### config.mk
export PLATFORM = ihp-sg13g2
export DESIGN_NAME = sync_period_meter
export DESIGN_NICKNAME = d
export VERILOG_FILES = /design/src/rtl/vga_timing_pkg.sv /design/src/rtl/sync_period_meter.sv
export SDC_FILE = /design/constraint.sdc
export NUM_CORES = 1
export LEC_CHECK = 0
export BUFFER_PORTS_ARGS = -buffer_cell sg13g2_buf_2
export CAP_MARGIN = 25
export CORE_AREA = 18 18 81 84
export DETAILED_ROUTE_END_ITERATION = 10
export DIE_AREA = 0 0 99 102
export PLACE_DENSITY = 0.58
export SLEW_MARGIN = 20
export SYNTH_ARGS = -nofsm -noshare
export SYNTH_HDL_FRONTEND = slang
export SYNTH_SLANG_ARGS = --single-unit
### constraint.sdc
create_clock -name clk -period 1.1 [get_ports clk]
set_clock_uncertainty 0.05 [all_clocks]
set_input_delay 0.11 -clock clk [delete_from_list [all_inputs] [get_ports clk]]
set_output_delay 0.11 -clock clk [all_outputs]
set_load 0.01 [all_outputs]
### src/rtl/vga_timing_pkg.sv
// vga_timing_pkg: 640x480@60 timing defaults, checker FSM states
// and err_code bit positions shared by the VGA sync checker.
package vga_timing_pkg;

   localparam int CNT_W           = 10;

   localparam int DEF_H_TOTAL     = 800;
   localparam int DEF_H_SYNC      = 96;
   localparam int DEF_V_TOTAL     = 525;
   localparam int DEF_V_SYNC      = 2;
   localparam int DEF_LOCK_FRAMES = 2;

   localparam int ERR_LINE  = 0;
   localparam int ERR_HSYNC = 1;
   localparam int ERR_FRAME = 2;

   typedef enum logic [1:0] {
      SEARCH = 2'd0,
      CHECK  = 2'd1,
      LOCKED = 2'd2
   } state_e;

endpackage

### src/rtl/sync_period_meter.sv
// sync_period_meter: counts ticks between falling edges of an active-low
// sync and exposes the running count plus edge strobes.
// Ports: clk, reset (sync, active high); tick (count enable);
// level (sync level, sampled on tick); cnt (ticks since last fall,
// saturating); len (cnt+1, i.e. period at fall / low width at rise);
// fall, rise (edge strobes, valid in the tick cycle).
module sync_period_meter
   import vga_timing_pkg::*;
(
   input  logic             clk,
   input  logic             reset,
   input  logic             tick,
   input  logic             level,
   output logic [CNT_W-1:0] cnt,
   output logic [CNT_W-1:0] len,
   output logic             fall,
   output logic             rise
);

   logic level_r;

   // level_r idles high so a sync already low out of reset reads as an edge
   assign fall = tick & level_r & ~level;
   assign rise = tick & ~level_r & level;
   assign len  = cnt + CNT_W'(1);

   always_ff @(posedge clk) begin
      if (reset) begin
         level_r <= 1'b1;
         cnt     <= '0;
      end else if (tick) begin
         level_r <= level;
         if (fall)
            cnt <= '0;
         else if (cnt != '1)
            cnt <= len;
      end
   end

endmodule

==> metrics.cfg, run 1 <==
[placement]
numPortBuffers = 25
hpwl_um = 2360
pre_cts_ws_ps = 63.0
routabilityCongestion = 0.460

[worst_setup_path]
timing.rr.end = cnt[5]
slowest_delay_ps = 220
critical_path_class = flop to output pin
worst_setup_path_end_kind = output pin
crit_fanout = 3
crit_path_top_delay_cell = dfrbpq_2
crit_top_cell = buf_2
path_buf_inv = 2
cp.required_ps = 940
reg2reg_slack_ps = 20
rr_worst_depth = 6
critPathLaunchType = flop
arrival_ps = 980
crit_chain = and4_1 -> buf_2 -> nand3_1 -> xnor2_1 -> buf_2
r2r_start = cnt[6]
crit_family = simple AND/OR/NAND/NOR gates

[sta]
max_freq_mhz = 880
rsz0062_at_grt = yes
maxSlewViolCount = 0
fin_crit_ps = 1140
drv_fanout = 0
setup_ws_ps = -36.9
setup_violations = 2
hold_viol_final = 0
slew_headroom = 0.888
period_share = 1.03
tightest_slew_ps = 281

[finish]
area_delta_synth_final_pct = 48.0
drive_gt1_frac = 0.359
fillers = 260
final_nets = 158
multi_input_area_um2 = 744
fin_util = 0.476
antenna_cells = 0
regArea_um2 = 550

[hold_path]
hp-start = reset
whs_path_depth = 2
min_to = cnt[2]
hp-class = primary input to flop

[clocking]
clockBufferDepth = 2
clk_pin_slew_ps = 70
cts.hold.buffers_added = 0
cts-htree-levels = 1
clkSinkCount = 11
cts_made_buffers = 3
clkLatencyLatePin_ps = 170
cts_tree = built
cts_root_buffer = buf_2

[global_routing]
gr-total-overflow = 0
grt_util_all_layers = 0.0433
grt_max_degree = 9
grt_pass1_wl_um = 4720
grt_pass1_vias = 754
grt_antenna_before_repair = 0

[synthesis]
synth.distinct_cells = 25
synth_area_um2 = 1290
synth.avg_cell_area_um2 = 14.8
synthCells = 87
yosys_warnings = 1
synth-seq-area-share = 0.418
synth-seq-cells = 11

[run]
cap_viol_max_count = 0

[route]
drc = 0
via_count = 748
wl_per_cell_um = 19.5
drt_first_pass_iters = 4
finalWirelength_um = 2980
vias_per_cell = 4.89
drtIter0Drc = 56
antenna_left = 0

[status]
violations = setup timing
status = complete, but fails checks

[floorplan]
dieArea_um2 = 10100
core_um2 = 4010
die_x_um = 99
io_pins = 26
die_y_um = 102
initial_utilization = 0.322
taps = 0
core.rowCount = 17

[power_and_ir_drop]
p_leak_nw = 137
vdd_drop_max_v = 0.00177
power_density_nw_per_um2 = 401

==> repair_timing <==
item / CTS / global route
pin swaps: 6 / 12
setup endpoints to repair: 6 / 14
gates resized for setup: 9 / 14
setup buffers: 8 / 5
==> layer usage <==
layer	part of all wire	wire length, µm	vias to the layer above	GRT usage
Metal3	0.38	1130	9	0.0595
Metal1	-	-	439	-
Metal2	0.60	1800	300	0.120
Metal5	0	0	-	0
Metal4	0.018	55	0	0
==> synth_stat cells <==
library cell	instances	share of area
a21oi_1	8	0.056
a21oi_2	1	0.011
a221oi_1	1	0.011
a22oi_1	1	0.0084
and2_1	1	0.0070
and3_1	1	0.0098
and4_1	3	0.034
buf_1	2	0.011
dfrbpq_1	11	0.42
inv_1	5	0.021
mux2_1	1	0.014
nand2_1	9	0.051
nand3_1	6	0.042
nand3b_1	1	0.0098
nand4_1	3	0.025
nor2_1	5	0.028
nor2_2	1	0.0084
nor2b_1	3	0.021
nor3_1	5	0.035
nor4_1	1	0.0084
o21ai_1	6	0.042
or3_1	2	0.020
tiehi	1	0.0056
xnor2_1	4	0.045
xor2_1	5	0.056
==> flip-flops by register name, indices dropped and copies added (netlist names) <==
| signal | cells |
|---|---|
| level_r | 1 |
| cnt | 10 |
==> how the worst max path moves through the flow <==
stage / startpoint / endpoint / slack, ps / depth (start not counted)
floorplan: cnt[6] / cnt[4] / 8 / 4
global route: cnt[3] / len[9] / -130 / 6
CTS: cnt[3] / len[6] / -40 / 5
global placement: cnt[2] / cnt[6] / 70 / 4
finish: cnt[1] / len[6] / -40 / 5
detailed placement: cnt[2] / cnt[6] / 60 / 4
==> report_power, final <==
group          internal (mW)  switching (mW)
registers              0.543         0.00464
logic                 0.0299          0.0410
clock network         0.0574          0.0884
total                  0.631           0.134
==> layout make-up <==
type / count / area share
repair buffers: 54 / 0.249
clock inverters: 1 / 0.00285
tie cells: 11 / 0.0418
clock buffers: 3 / 0.0143
flip-flops and latches: 11 / 0.288
multi-input cells: 68 / 0.390
inverters: 5 / 0.0143
==> cells by family (layout without fill, tap and decap cells) <==
group / Yosys count / count (layout) / synth area share
AO/OA/AOI/OAI: 17 / 17 / 0.129
XOR/XNOR: 9 / 9 / 0.101
buffers and inverters: 7 / 63 / 0.0323
flip-flops: 11 / 11 / 0.418
multiplexers: 1 / 1 / 0.0141
other: 1 / 11 / 0.00563
AND/OR/NAND/NOR: 41 / 41 / 0.300
==> cell usage in the layout, fill, tap and decap left out, types with 3 or more instances in the layout <==
master / synthesis / routed
tiehi: 1 / 11
nand3_1: 6 / 6
nand2_1: 9 / 7
nor2_2: 1 / 3
a21oi_2: 1 / 3
nor2_1: 5 / 3
nor3_1: 5 / 3
xor2_1: 5 / 5
o21ai_1: 6 / 6
dfrbpq_2: 0 / 6
dfrbpq_1: 11 / 5
buf_1: 2 / 19
nor2b_1: 3 / 3
and4_1: 3 / 3
nand4_1: 3 / 3
inv_1: 5 / 6
buf_2: 0 / 36
xnor2_1: 4 / 4
a21oi_1: 8 / 6
==> metrics by stage <==
stage	std cells	cell area [µm²]	total power, mW	hold slack (ps)	setup TNS (ps)
after global routing	153	1910	0.795	2.25	-866
after CTS	149	1820	0.761	10.8	-62.7
after detailed placement	137	1710	0.619	202	0
final	153	1910	0.765	17.2	-51.7
after global placement	137	1710	0.618	202	0
after floorplan	97	1370	0.590	113	0
No activity file was read; power rests on OpenSTA's default activity.
==> run 2: changes to the inputs <==
- ABC_AREA: not set -> 1
- PLACE_DENSITY: 0.58 -> 0.55
==> run 2 against run 1 <==
The flow still finishes with violations (setup timing). Via count decreased by 4.5%. Register-to-register slack worse by 200 ps. Wire length shrank 0.70%. Final area decreased by 7.2%. First-iteration DRC count decreased by 41%. Global-route usage fell by 0.094 points. Synthesized area shrank 8.4%.
==> metrics.cfg, run 2 <==
[status]
status = complete, but fails checks
violations = setup timing

[hold_path]
hp-class = primary input to flop

[sta]
rsz0062_at_grt = yes
tightest_slew_ps = 185
max_freq_mhz = 747
setup_violations = 16
drv_fanout = 0
slew_headroom = 0.926
hold_ws_ps = 54.5
setup_tns_ps = -2520
setup_ws_ps = -239
period_share = 1.22
maxSlewViolCount = 0
fin_crit_ps = 1340
hold_viol_final = 0

[global_routing]
gr-total-overflow = 0
grt_util_all_layers = 0.0423
grt_pass1_wl_um = 4650
grt_pass1_vias = 770
grt_max_degree = 9
grt_antenna_before_repair = 0

[floorplan]
taps = 0
dieArea_um2 = 10100
die_y_um = 102
initial_utilization = 0.295
core.rowCount = 17
core_um2 = 4010
io_pins = 26
die_x_um = 99

[clocking]
cts_made_buffers = 3
clkLatencyLatePin_ps = 170
cts.hold.buffers_added = 0
clkSinkCount = 11
clockBufferDepth = 2
cts-htree-levels = 1
cts_root_buffer = buf_2
clk_pin_slew_ps = 70
cts_tree = built

[finish]
drive_gt1_frac = 0.384
final_nets = 151
regMostFlops = cnt
largest_register_ffs = 10
layout_common_cells = buf_2, buf_1, tiehi, inv_1
fin_util = 0.442
antenna_cells = 0
final_common_cell = buf_2
fillers = 272
area_delta_synth_final_pct = 49.9
top_regs = cnt (10), level_r (1)

[synthesis]
synth_comb_area_leader = simple AND/OR/NAND/NOR gates
yosys_warnings = 1
synth.avg_cell_area_um2 = 14.6
synth-seq-cells = 11
synth_area_um2 = 1180
yosysMostFrequentCell = nor2_1
synth.distinct_cells = 18
synthCells = 81
synth_flop_cell = dfrbpq_1
synth_simple_gate_area_frac = 0.306
synthMuxAreaShare = 0
synth_top_area_frac = 0.456
synth_area_leaders = dfrbpq_1, nor2_1, a21oi_1
yosys.area.top_type = dfrbpq_1
synth-seq-area-share = 0.456
synth-compound-area-share = 0.0691
synth_xor_area_frac = 0.0737
synth_commonest_cells = nor2_1, dfrbpq_1, inv_1, a21oi_1, nand3_1

[route]
route.metal3.wl_um = 1130
drc = 0
via_count = 714
vias_per_cell = 4.89
antenna_left = 0
wl_metal2_um = 1780
wl_per_cell_um = 20.3
drt_first_pass_iters = 4
finalWirelength_um = 2960
drtIter0Drc = 33
metal4_length_um = 51

[worst_setup_path]
worst_setup_path_end_kind = output pin
arrival_ps = 1180
critical_path_class = flop to output pin
critPathLaunchType = flop
cp.required_ps = 940
crit_fanout = 3

[power_and_ir_drop]
power_density_nw_per_um2 = 451
p_total_mw = 0.799
p_leak_nw = 144
vdd_drop_max_v = 0.00896

[placement]
routabilityCongestion = 0.476
hpwl_um = 2280
numPortBuffers = 25

[run]
cap_viol_max_count = 0

## run 2: critical path, cell delays in order (launching register included)
cell	delay (ps)
dfrbpq_2	210
nand2_2	60
nor3_2	100
nand3_1	130
nor3_2	130
buf_2	120
buf_1	90
nor2_2	40
buf_1	60
buf_2	80
## run 2: cell type report
class	count	area, µm²	area share
sequential	11	544	0.307
inverter	11	68.9	0.0389
timing repair buffer	54	464	0.262
multi-input combinational	55	581	0.328
tie	11	79.8	0.0451
clock inverter	1	5.44	0.00307
clock buffer	3	27.2	0.0154
## run 2: worst paths after layout
kind                              from     end  slack [ps]  depth (start not counted)
worst min-delay path             reset  cnt[2]          50                          2
worst max register to register  cnt[1]  cnt[6]        -180                         10
worst max-delay path            cnt[1]  len[7]        -240                          9
worst min register to register  cnt[7]  cnt[7]         300                          2
## run 2: repair_timing
item                       4_1_cts  5_1_grt
setup buffers                    6        8
setup endpoints to repair       15       17
pin swaps                        4        7
hold endpoints to repair         0        0
gates resized for setup          7       13
## run 2: report_power, final
part           total, mW  switching (mW)  internal (mW)
Clock              0.149          0.0918         0.0575
Sequential         0.553         0.00461          0.549
Combinational     0.0962          0.0570         0.0392
Total              0.799           0.153          0.645
## run 2: cells by family after synthesis
group	count (synthesis)
and+or+nand+nor	40
buffers and inverters	14
DFF	11
AOI/OAI and AO/OA	9
xor gates and xnor gates	6
other	1
## run 2: metrics by stage
step           cell area, µm²  setup slack, ps  instances
4_1_cts                  1670             -234        140
3_3_place_gp             1600            -37.3        133
3_5_place_dp             1600            -76.7        133
5_1_grt                  1770             -398        146
6_report                 1770             -239        146
2_1_floorplan            1260             -198         91
## run 2: metal layers
metal | global-route usage | part of all wire
Metal2 | 0.112 | 0.60
Metal3 | 0.0621 | 0.38
Metal4 | 0 | 0.017
Metal5 | 0 | 0
